File: config.mk
export PLATFORM = ihp-sg13g2
export DESIGN_NAME = gpreg_file
export DESIGN_NICKNAME = d
export VERILOG_FILES = /design/src/rtl/gpreg_pkg.sv /design/src/rtl/gpreg_cell.sv /design/src/rtl/gpreg_file.sv
export SDC_FILE = /design/constraint.sdc
export NUM_CORES = 1
export LEC_CHECK = 0
export ABC_AREA = 1
export ABC_CLOCK_PERIOD_IN_PS = 1100
export BUFFER_PORTS_ARGS = -buffer_cell sg13g2_buf_2
export CAP_MARGIN = 20
export CORE_MARGIN = 17
export CORE_UTILIZATION = 50
export DETAILED_ROUTE_END_ITERATION = 12
export GPL_ROUTABILITY_DRIVEN = 0
export PLACE_DENSITY = 0.74
export SLEW_MARGIN = 10
export SYNTH_ARGS = -nofsm -noshare
export SYNTH_HDL_FRONTEND = slang
export SYNTH_SLANG_ARGS = --single-unit
File: constraint.sdc
create_clock -name clk -period 1.1 [get_ports clk]
set_input_delay 0.22 -clock clk [delete_from_list [all_inputs] [get_ports clk]]
set_output_delay 0.22 -clock clk [all_outputs]
set_load 0.02 [all_outputs]
File: src/rtl/gpreg_pkg.sv
// gpreg_pkg: shared defaults, FSM state encoding and clog2 helper for gpreg_file.
// Revision: 1.0
`default_nettype none

package gpreg_pkg;

    localparam int DEF_W = 8;
    localparam int DEF_N = 4;

    typedef enum logic [0:0] {
        IDLE  = 1'b0,
        SWEEP = 1'b1
    } state_t;

    function automatic int clog2(input int n);
        int r;
        r = 0;
        while ((1 << r) < n) r = r + 1;
        return r;
    endfunction

endpackage

`default_nettype wire

File: src/rtl/gpreg_cell.sv
// gpreg_cell: one W-bit storage register with synchronous clear and load.
// Revision: 1.0
`default_nettype none

module gpreg_cell #(
    parameter int W = gpreg_pkg::DEF_W
) (
    input  logic         clk,
    input  logic         clr,
    input  logic         load,
    input  logic [W-1:0] d,
    output logic [W-1:0] q
);

    // Clear outranks load so reset and the sweep always win.
    always_ff @(posedge clk) begin
        if (clr) begin
            q <= '0;
        end else if (load) begin
            q <= d;
        end
    end

endmodule

`default_nettype wire

File: src/rtl/gpreg_file.sv
// gpreg_file: N x W register file with write, two-port read, swap and a clear sweep.
// Revision: 1.0
`default_nettype none

module gpreg_file
    import gpreg_pkg::*;
#(
    parameter int W  = DEF_W,
    parameter int N  = DEF_N,
    parameter int AW = clog2(N)
) (
    input  logic          clk,
    input  logic          reset,
    input  logic [W-1:0]  in,
    input  logic          we,
    input  logic [AW-1:0] wa,
    input  logic [AW-1:0] ra,
    input  logic [AW-1:0] rb,
    input  logic          swap,
    input  logic          clr,
    input  logic          csel,
    output logic [W-1:0]  outa,
    output logic [W-1:0]  outb,
    output logic [W-1:0]  outc,
    output logic [W-1:0]  oix,
    output logic          busy
);

    state_t        state;
    logic [AW-1:0] ptr;

    logic [W-1:0]  q      [N];
    logic [W-1:0]  cell_d [N];
    logic [N-1:0]  cell_clr;
    logic [N-1:0]  cell_load;

    generate
        for (genvar g = 0; g < N; g++) begin : g_cell
            gpreg_cell #(.W(W)) u_cell (
                .clk  (clk),
                .clr  (cell_clr[g]),
                .load (cell_load[g]),
                .d    (cell_d[g]),
                .q    (q[g])
            );
        end
    endgenerate

    // Commands are honoured only in IDLE; CLR outranks SWAP, which outranks WE.
    always_comb begin
        for (int i = 0; i < N; i++) begin
            cell_clr[i]  = reset || (state == SWEEP && ptr == AW'(i));
            cell_load[i] = 1'b0;
            cell_d[i]    = in;
        end
        if (state == IDLE && !clr) begin
            if (swap) begin
                if (ra != rb) begin
                    cell_load[ra] = 1'b1;
                    cell_d[ra]    = q[rb];
                    cell_load[rb] = 1'b1;
                    cell_d[rb]    = q[ra];
                end
            end else if (we) begin
                cell_load[wa] = 1'b1;
                cell_d[wa]    = in;
            end
        end
    end

    always_ff @(posedge clk) begin
        if (reset) begin
            state <= IDLE;
            ptr   <= '0;
        end else begin
            case (state)
                IDLE: begin
                    if (clr) begin
                        state <= SWEEP;
                        ptr   <= '0;
                    end
                end
                SWEEP: begin
                    if (ptr == AW'(N - 1)) begin
                        state <= IDLE;
                    end
                    ptr <= ptr + 1'b1;
                end
                default: begin
                    state <= IDLE;
                    ptr   <= '0;
                end
            endcase
        end
    end

    assign busy = (state == SWEEP);
    assign outa = q[ra];
    assign outb = q[rb];
    assign oix  = q[N-1];
    assign outc = {W{csel}};

endmodule

`default_nettype wire
==> impl_metrics.yaml, run 1 <==
power_and_ir_drop:
  power.density_mw_per_mm2: 396
  leakage_nw: 262
  worst_ir_drop_vdd_mv: 7.98
floorplan:
  row_count: 28
  tap-cell-count: 0
  initial_core_util_pct: 52.5
  dieHeight_microns: 145
  floorplan.die.width_microns: 145
  fp.dieArea_sq_mm: 0.0209
  io_pins: 53
  coreArea_sq_mm: 0.0116
critical_path:
  criticalPathCategory: "reg -> out"
  arrival_worst_endpoint_ps: 940
  critical_path_required_ps: 880
  reg2reg_slack_ps: -40
  crit-reg2reg-launch: "busy"
  crit_path_max_fanout: 4
  cp_slowest_cell: "dfrbpq_2"
  max_stage_delay_ps: 220
  r2r_end: "g_cell[1].u_cell.q[3]"
  rr_worst_depth: 9
  list_of_cells_traversed_by_the_critical_path: "inv_2 > nor3_2 > nor2_2 > nand3_1 > buf_4 > buf_8"
  cp-end-kind: "output pin"
  worst_setup_path_start_kind: "flop"
clock_network:
  cts.root.buffer_cell: "buf_4"
  clkTransAtPathRegs_ps: 40
  cts_hold_buf: 0
  cts_buffers: 9
  tritoncts_num_sinks: 35
  htree_levels: 3
  clkLatencyLatePin_ps: 230
  clock_tree.buffer_depth: 2
  tritoncts: "done"
layout:
  fillerInstances: 569
  multiInputGateArea_sq_mm: 0.00389
  layout.nets: 777
  drive_gt1_share_pct: 31.3
  diodes: 0
  sequential_cell_area_sq_mm: 0.00175
  post-route-util_pct: 72.6
  synthesis_to_finish_area_growth_pct: 38.4
synth:
  synth_top_cell_by_area: "dfrbpq_1"
  synth_seq_area_share_pct: 28.1
  synthesis.area_sq_mm: 0.00611
  synth_cells: 544
  yosysWarningCount: 1
  synth.avg_cell_area_sq_um: 11.2
  synth_common_cells: "162 x nand2_1, 55 x nor2_1, 50 x nor2b_1"
  synth_cell_type_count: 27
  netlist_top_cells_area: "dfrbpq_1 28%, nand2_1 19%, nor2b_1 7.4%"
  synth_largest_type_area_fraction_pct: 28.1
  yosysMostFrequentCell: "nand2_1"
  ys_dominant_reg_cell: "dfrbpq_1"
  synth-seq-cells: 35
drt:
  metal2Wirelength_microns: 8270
  routed_wire_length_microns: 18000
  drt_pre_antenna_iters: 5
  wl_metal3_microns: 7910
  wl_per_cell_microns: 23.7
  drc_errors: 0
  top_layer_used: "Metal5"
  ant_nets: 0
  dr_wl_metal4_microns: 1780
  route.detailed.vias_per_inst: 5.85
  vias: 4448
  drt_first_iter_violations: 459
worst_hold_path:
  worstHoldPathType: "in -> reg"
  timing.hold.worst_endpoint: "ptr[0]"
  worstHoldStart: "reset"
  worstHoldPathCells: 2
sta:
  report.final.slew_viol_count: 0
  skew_ps: 5.76
  hold_violations: 0
  setup_slack_ps: -60.9
  slew_headroom_pct: 89.6
  max_slew.worst_pin.slew_ps: 260
  max_fanout_violation_count: 0
  final_count_of_negative_setup_slack_endpoints: 14
  setup_tns_final_ps: -295
  fin_worst_hold_slack_ps: 149
  fmax_ghz: 0.861
  portion_of_the_clock_cycle_consumed_by_the_worst_path_in_the_final_layout_pct: 106
  finalCriticalPeriod_ps: 1160
  grt_setup_unrepaired: "yes"
job:
  maxCapViolCount: 0
global_routing:
  global_route.usage.total_pct: 10.9
  grt_max_degree: 9
  grt_antenna_before_repair: 0
  globalRoute.totalOverflow: 0
  first_global_vias: 4025
  grt_first_pass_wirelength_microns: 26200
placement:
  port_buffers: 43
  dp_hpwl_microns: 13000
run_status:
  violations: "negative setup slack"
  status: "finished with violations"
==> layout make-up <==
| type | count | share of cell area (%) |
|---|---|---|
| Multi-Input combinational cell | 431 | 46.0 |
| Timing Repair Buffer | 197 | 24.3 |
| Sequential cell | 35 | 20.7 |
| Inverter | 48 | 4.14 |
| Tie cell | 35 | 3.01 |
| Clock buffer | 9 | 1.55 |
| Clock inverter | 5 | 0.322 |
==> registers in the layout, summed over array words and instances, names as in the netlist <==
name / count
busy: 1
g_cell.u_cell.q: 32
ptr: 2
==> critical path, delay by kind of cell, from the launching register on <==
family / cells / cell delay (ps)
buffers and inverters: 3 / 250
and+or+nand+nor: 3 / 240
DFF: 1 / 220
==> report_power, final <==
| group | switching, mW | internal [mW] | total [mW] |
|---|---|---|---|
| Sequential | 0.0451 | 1.81 | 1.85 |
| Combinational | 0.471 | 0.362 | 0.833 |
| Clock | 0.345 | 0.314 | 0.659 |
| Total | 0.861 | 2.48 | 3.34 |
==> worst max path at each step <==
| stage | endpoint | startpoint | slack, ps | cells after the start |
|---|---|---|---|---|
| after floorplan | g_cell[3].u_cell.q[0] | busy | 4 | 10 |
| after global placement | g_cell[1].u_cell.q[2] | ra[1] | -140 | 10 |
| after detailed placement | g_cell[2].u_cell.q[4] | rb[1] | -180 | 11 |
| after CTS | g_cell[3].u_cell.q[3] | g_cell[0].u_cell.q[3] | -30 | 15 |
| after global routing | outb[3] | g_cell[1].u_cell.q[3] | -110 | 6 |
| final | outb[3] | g_cell[0].u_cell.q[3] | -60 | 6 |
==> metal layers <==
metal	track usage, %	vias up
Metal4	0.0876	10
Metal3	17.8	319
Metal2	27.0	1981
Metal1	-	2138
Metal5	0	-
==> kinds of logic after synthesis <==
logic type	synth area share (%)
xor gates and xnor gates	0.475
buffers and inverters	12.1
and+or+nand+nor	47.1
AOI/OAI and AO/OA	12.2
other	0.119
DFF	28.1
==> placed cells by master (no fill, tap or decap) <==
master / instances
a21oi_1: 20
a21oi_2: 16
and2_2: 1
buf_1: 105
buf_2: 57
buf_4: 15
buf_8: 29
dfrbpq_1: 16
dfrbpq_2: 19
inv_1: 32
inv_2: 11
inv_4: 8
inv_8: 2
nand2_1: 139
nand2_2: 30
nand2b_1: 1
nand3_1: 42
nand3b_1: 1
nand4_1: 4
nor2_1: 34
nor2_2: 37
nor2b_1: 45
nor2b_2: 9
nor3_1: 5
nor3_2: 4
o21ai_1: 41
tiehi: 35
xnor2_1: 2
==> through the flow <==
| step | setup slack (ps) | cell area [sq um] | power (mW) | instances |
|---|---|---|---|---|
| 2_1_floorplan | 3.95 | 6360 | 2.28 | 578 |
| 3_3_place_gp | -135 | 7320 | 2.51 | 697 |
| 3_5_place_dp | -181 | 7320 | 2.53 | 697 |
| 4_1_cts | -34.1 | 7900 | 3.22 | 744 |
| 5_1_grt | -109 | 8450 | 3.48 | 760 |
| 6_report | -60.9 | 8450 | 3.34 | 760 |
==> what timing repair did <==
item | 4_1_cts | 5_1_grt
setup endpoints to repair | 22 | 49
resized for setup | 33 | 96
setup buffers | 36 | 23
pin swaps | 19 | 40
Note: power is estimated with default switching activity, not from simulation.
==> run 2: changes to the inputs <==
==> constraint.sdc (replaced) <==
create_clock -name clk -period 1.1 [get_ports clk]
set_input_delay 0.11 -clock clk [delete_from_list [all_inputs] [get_ports clk]]
set_output_delay 0.11 -clock clk [all_outputs]
set_load 0.02 [all_outputs]
==> run 2 against run 1 <==
Compared with the run above: final cell count is 3.7% lower; via count is 8.4% lower; fmax is 1.7% higher; design area is 6.5% lower; clock power hardly changed; the run still ends with negative setup slack unresolved; routed wire length is 9.8% lower; sequential share of layout area is 1.3 points higher.
==> impl_metrics.yaml, run 2 (same netlist as run 1, synthesis figures left out) <==
power_and_ir_drop:
  p_total_mw: 3.25
  power.density_mw_per_mm2: 411
  leakage_nw: 281
  worst_ir_drop_vdd_mv: 7.12
sta:
  finalCriticalPeriod_ps: 1140
  max_fanout_violation_count: 0
  slew_headroom_pct: 88.6
  fin_worst_hold_slack_ps: 34.2
  max_slew.worst_pin.slew_ps: 285
  setup_tns_final_ps: -235
  skew_ps: 12.7
  report.final.slew_viol_count: 0
  final_count_of_negative_setup_slack_endpoints: 18
  fmax_ghz: 0.876
  hold_violations: 0
  grt_setup_unrepaired: "yes"
  portion_of_the_clock_cycle_consumed_by_the_worst_path_in_the_final_layout_pct: 104
  setup_slack_ps: -41.2
floorplan:
  dieHeight_microns: 145
  tap-cell-count: 0
  floorplan.die.width_microns: 145
  io_pins: 53
  initial_core_util_pct: 52.5
  coreArea_sq_mm: 0.0116
  fp.dieArea_sq_mm: 0.0209
  row_count: 28
layout:
  largest_reg_flops: 32
  fillerInstances: 615
  multiInputGateArea_sq_mm: 0.00381
  finalNonFillerCells: 732
  most_frequent_cells_in_the_layout: "154 x nand2_1, 96 x buf_1, 54 x buf_2"
  layout.nets: 749
  largest_reg_by_ff_count: "g_cell.u_cell.q"
  layout_commonest_cell: "nand2_1"
  synthesis_to_finish_area_growth_pct: 29.3
  drive_gt1_share_pct: 24.9
  sequential_cell_area_sq_mm: 0.00174
  diodes: 0
global_routing:
  grt_max_degree: 9
  grt_first_pass_wirelength_microns: 24000
  first_global_vias: 3795
  global_route.usage.total_pct: 10.1
  globalRoute.totalOverflow: 0
  grt_antenna_before_repair: 0
drt:
  drt_first_iter_violations: 343
  drt_pre_antenna_iters: 4
  drc_errors: 0
  ant_nets: 0
  vias: 4074
  routed_wire_length_microns: 16300
  route.detailed.vias_per_inst: 5.57
  wl_per_cell_microns: 22.2
clock_network:
  tritoncts_num_sinks: 35
  htree_levels: 3
  cts.root.buffer_cell: "buf_4"
  clock_tree.buffer_depth: 2
  clkTransAtPathRegs_ps: 40
  clkLatencyLatePin_ps: 240
  tritoncts: "done"
  cts_buffers: 9
run_status:
  status: "finished with violations"
  violations: "negative setup slack"
critical_path:
  criticalPathCategory: "reg -> reg"
  critical_path_required_ps: 1210
  arrival_worst_endpoint_ps: 1250
  worst_setup_path_start_kind: "flop"
  critical_path.startpoint: "busy"
  crit_path_max_fanout: 3
  crit-reg2reg-launch: "busy"
  cp-end-kind: "flop"
placement:
  port_buffers: 43
  dp_hpwl_microns: 12300
  post-place-cells: 672
worst_hold_path:
  worstHoldPathType: "in -> reg"
  worstHoldStart: "reset"
job:
  maxCapViolCount: 0
-- run 2: report_power, final --
group / internal [mW] / switching, mW / total, mW
clock: 0.314 / 0.342 / 0.656
combinational: 0.308 / 0.436 / 0.745
sequential: 1.80 / 0.0424 / 1.85
-- run 2: through the flow --
stage          cell area (sq um)  setup slack [ps]  util, %
6_report                    7900             -41.2     67.9
5_1_grt                     7900              -110     67.9
4_1_cts                     7400            -0.254     63.6
3_5_place_dp                7100              -115     61.1
3_3_place_gp                7100             -57.2     61.1
2_1_floorplan               6350              3.95        -
-- run 2: critical path: stages, from the launching register on --
cell,delay [ps]
dfrbpq_2,190
nor2_2,100
inv_4,40
buf_1,70
buf_1,70
buf_1,70
buf_1,70
buf_1,60
buf_1,60
buf_1,70
buf_1,70
nand2_1,40
a21oi_1,60
nor2_1,60
-- run 2: worst paths after layout --
kind                            endpoint  slack, ps  cells after the start
worst max-delay path              ptr[1]        -40                     13
worst min-delay path              ptr[0]         30                      2
worst max register to register    ptr[1]        -40                     13
worst min register to register    ptr[0]        320                      2
-- run 2: metal layers --
| metal | routed length (microns) | global-route usage (%) | vias up |
|---|---|---|---|
| Metal5 | 62 | 0 | - |
| Metal3 | 7410 | 16.7 | 180 |
| Metal2 | 7690 | 24.5 | 1817 |
| Metal4 | 1120 | 0.110 | 7 |
| Metal1 | - | - | 2070 |
-- run 2: final cells by class --
class	count	share of cell area [%]
clock inverter	5	0.345
inverter	48	4.04
timing repair buffer	169	20.5
clock buffer	9	1.65
multi-input combinational	431	48.2
tie	35	3.22
sequential	35	22.0
-- run 2: what timing repair did --
action,CTS,global route
setup endpoints to repair,22,48
hold buffers,0,0
setup buffers,12,38
pin swaps,5,32
resized for setup,12,57
==> run 3: changes to the inputs <==
--- a/config.mk
+++ b/config.mk
@@ -13,8 +13,9 @@
 export CORE_UTILIZATION = 50
 export DETAILED_ROUTE_END_ITERATION = 12
 export GPL_ROUTABILITY_DRIVEN = 0
-export PLACE_DENSITY = 0.74
-export SLEW_MARGIN = 10
+export GPL_TIMING_DRIVEN = 0
+export PLACE_DENSITY = 0.85
+export SLEW_MARGIN = 30
 export SYNTH_ARGS = -nofsm -noshare
 export SYNTH_HDL_FRONTEND = slang
 export SYNTH_SLANG_ARGS = --single-unit
==> run 3 against run 2 <==
Compared with the run above: the flow still finishes with violations (negative setup slack); total power increased by 2.1%; die area stayed put; flip-flop and latch count stayed put; via count increased by 5.3%; fmax decreased by 2.1%; setup slack lost 24 ps; register-to-register slack got worse by 20 ps.
==> impl_metrics.yaml, run 3 (same netlist as run 1, synthesis figures left out) <==
layout:
  most_frequent_cells_in_the_layout: "150 x nand2_1, 65 x buf_2, 47 x nor2b_1"
  layout.nets: 721
  post-route-util_pct: 68.4
  layout_commonest_cell: "nand2_1"
  drive_gt1_share_pct: 29.1
  diodes: 0
  largest_reg_by_ff_count: "g_cell.u_cell.q"
  largest_reg_flops: 32
  fillerInstances: 584
  finalNonFillerCells: 704
  synthesis_to_finish_area_growth_pct: 30.4
critical_path:
  max_stage_delay_ps: 190
  r2r_end: "g_cell[0].u_cell.q[5]"
  crit_path_max_fanout: 8
  list_of_cells_traversed_by_the_critical_path: "nor2_2 > inv_4 > nor2b_2 > buf_1 > nand3b_1 > nand2_2 > buf_8 > o21ai_1 > a21oi_2"
  cp-end-kind: "flop"
  family_with_the_most_delay_on_the_worst_path: "simple AND/OR/NAND/NOR gates"
  reg2reg_slack_ps: -70
  arrival_worst_endpoint_ps: 1270
  cp_slowest_cell: "dfrbpq_2"
  rr_worst_depth: 9
  count_of_buffer_and_inverter_cells_on_the_critical_path: 3
  criticalPathCategory: "reg -> reg"
  worst_setup_path_start_kind: "flop"
  crit-reg2reg-launch: "busy"
  critical_path_required_ps: 1210
power_and_ir_drop:
  seqPwrFrac_pct: 55.4
  leakage_nw: 288
  power.density_mw_per_mm2: 416
  power_switching_mw: 0.861
  internal_dissipation_mw: 2.45
  worst_ir_drop_vdd_mv: 7.76
  sw_frac_of_total_pct: 26.0
  p_total_mw: 3.31
  share_comb_of_total_power_pct: 24.6
  power.share.clock_pct: 20.0
drt:
  route.detailed.vias_per_inst: 6.09
  drc_errors: 0
  drt_pre_antenna_iters: 5
  vias: 4288
  wl_per_cell_microns: 25.2
  ant_nets: 0
  drt_first_iter_violations: 463
  routed_wire_length_microns: 17800
global_routing:
  globalRoute.totalOverflow: 0
  grt_antenna_before_repair: 0
  first_global_vias: 3888
  grt_first_pass_wirelength_microns: 26600
  grt_max_degree: 9
  global_route.usage.total_pct: 11.2
clock_network:
  tritoncts_num_sinks: 35
  clkLatencyLatePin_ps: 240
  clkTransAtPathRegs_ps: 40
  tritoncts: "done"
  clock_tree.buffer_depth: 2
  cts_buffers: 9
  cts_hold_buf: 0
  cts.root.buffer_cell: "buf_4"
  htree_levels: 3
placement:
  pre_cts_slack_ps: -593
  port_buffers: 48
  post-place-cells: 646
  dp_hpwl_microns: 12800
floorplan:
  row_count: 28
  io_pins: 53
  coreArea_sq_mm: 0.0116
  dieHeight_microns: 145
  initial_core_util_pct: 52.5
  floorplan.die.width_microns: 145
  tap-cell-count: 0
  fp.dieArea_sq_mm: 0.0209
worst_hold_path:
  timing.hold.worst_endpoint: "ptr[1]"
  worstHoldPathCells: 2
  worstHoldStart: "reset"
  worstHoldPathType: "in -> reg"
sta:
  grt_setup_unrepaired: "yes"
  max_slew.worst_pin.slew_ps: 479
  max_fanout_violation_count: 0
  finalCriticalPeriod_ps: 1170
  final_count_of_negative_setup_slack_endpoints: 28
  fmax_ghz: 0.858
  hold_violations: 0
  portion_of_the_clock_cycle_consumed_by_the_worst_path_in_the_final_layout_pct: 106
  skew_ps: 9.21
  slew_headroom_pct: 80.9
  setup_slack_ps: -65.4
  report.final.slew_viol_count: 0
job:
  maxCapViolCount: 0
run_status:
  status: "finished with violations"
  violations: "negative setup slack"
==> run 3: cell types whose count changed in the layout (fill, tap and decap cells not counted), sizes merged <==
cell | previous run | this run
buf | 178 | 150
==> run 3: repair_timing <==
item | 4_1_cts | 5_1_grt
endpoints found under the setup margin | 48 | 48
resized for setup | 70 | 44
pin swaps | 22 | 28
setup buffers | 43 | 11
==> run 3: how the worst max path moves through the flow <==
stage                     startpoint               endpoint  slack (ps)  cells after the start
final                           busy  g_cell[0].u_cell.q[5]         -70                      9
after global routing            busy  g_cell[3].u_cell.q[4]        -140                     10
after CTS                       busy  g_cell[3].u_cell.q[4]         -60                     10
after detailed placement       ra[0]  g_cell[1].u_cell.q[2]        -590                     14
after global placement         ra[1]  g_cell[0].u_cell.q[5]         -70                     11
after floorplan                 busy  g_cell[3].u_cell.q[0]           4                     10
==> run 3: cell type report <==
cell class                      count  area, sq um  share of cell area, %
Clock inverter                      5         27.2                  0.342
Multi-Input combinational cell    431         3820                   48.0
Buffer                             25          376                   4.72
Inverter                           48          332                   4.17
Timing Repair Buffer              116         1300                   16.3
Sequential cell                    35         1720                   21.6
Tie cell                           35          254                   3.19
Clock buffer                        9          131                   1.64
==> run 3: power by group through the flow <==
stage,logic (mW),clock network (mW),registers [mW]
CTS,0.747,0.673,1.84
global route,0.876,0.728,1.84
finish,0.814,0.662,1.84
detailed placement,0.648,0,1.86
floorplan,0.425,0,1.85
global placement,0.611,0,1.86
==> run 3: layer usage <==
layer	wire (microns)	vias up	share of wire [%]	global-route usage, %
Metal5	42	-	0.24	0
Metal4	2590	10	15	1.47
Metal3	7130	387	40	16.7
Metal2	8010	1870	45	28.2
Metal1	-	2021	-	-
==> run 3: through the flow <==
step	setup TNS [ps]	area, sq um	hold WS [ps]
4_1_cts	-513	7710	66.2
3_3_place_gp	-1300	6790	305
6_report	-806	7960	84.3
5_1_grt	-3280	7960	55.8
3_5_place_dp	-17010	6930	317
2_1_floorplan	0	6350	272
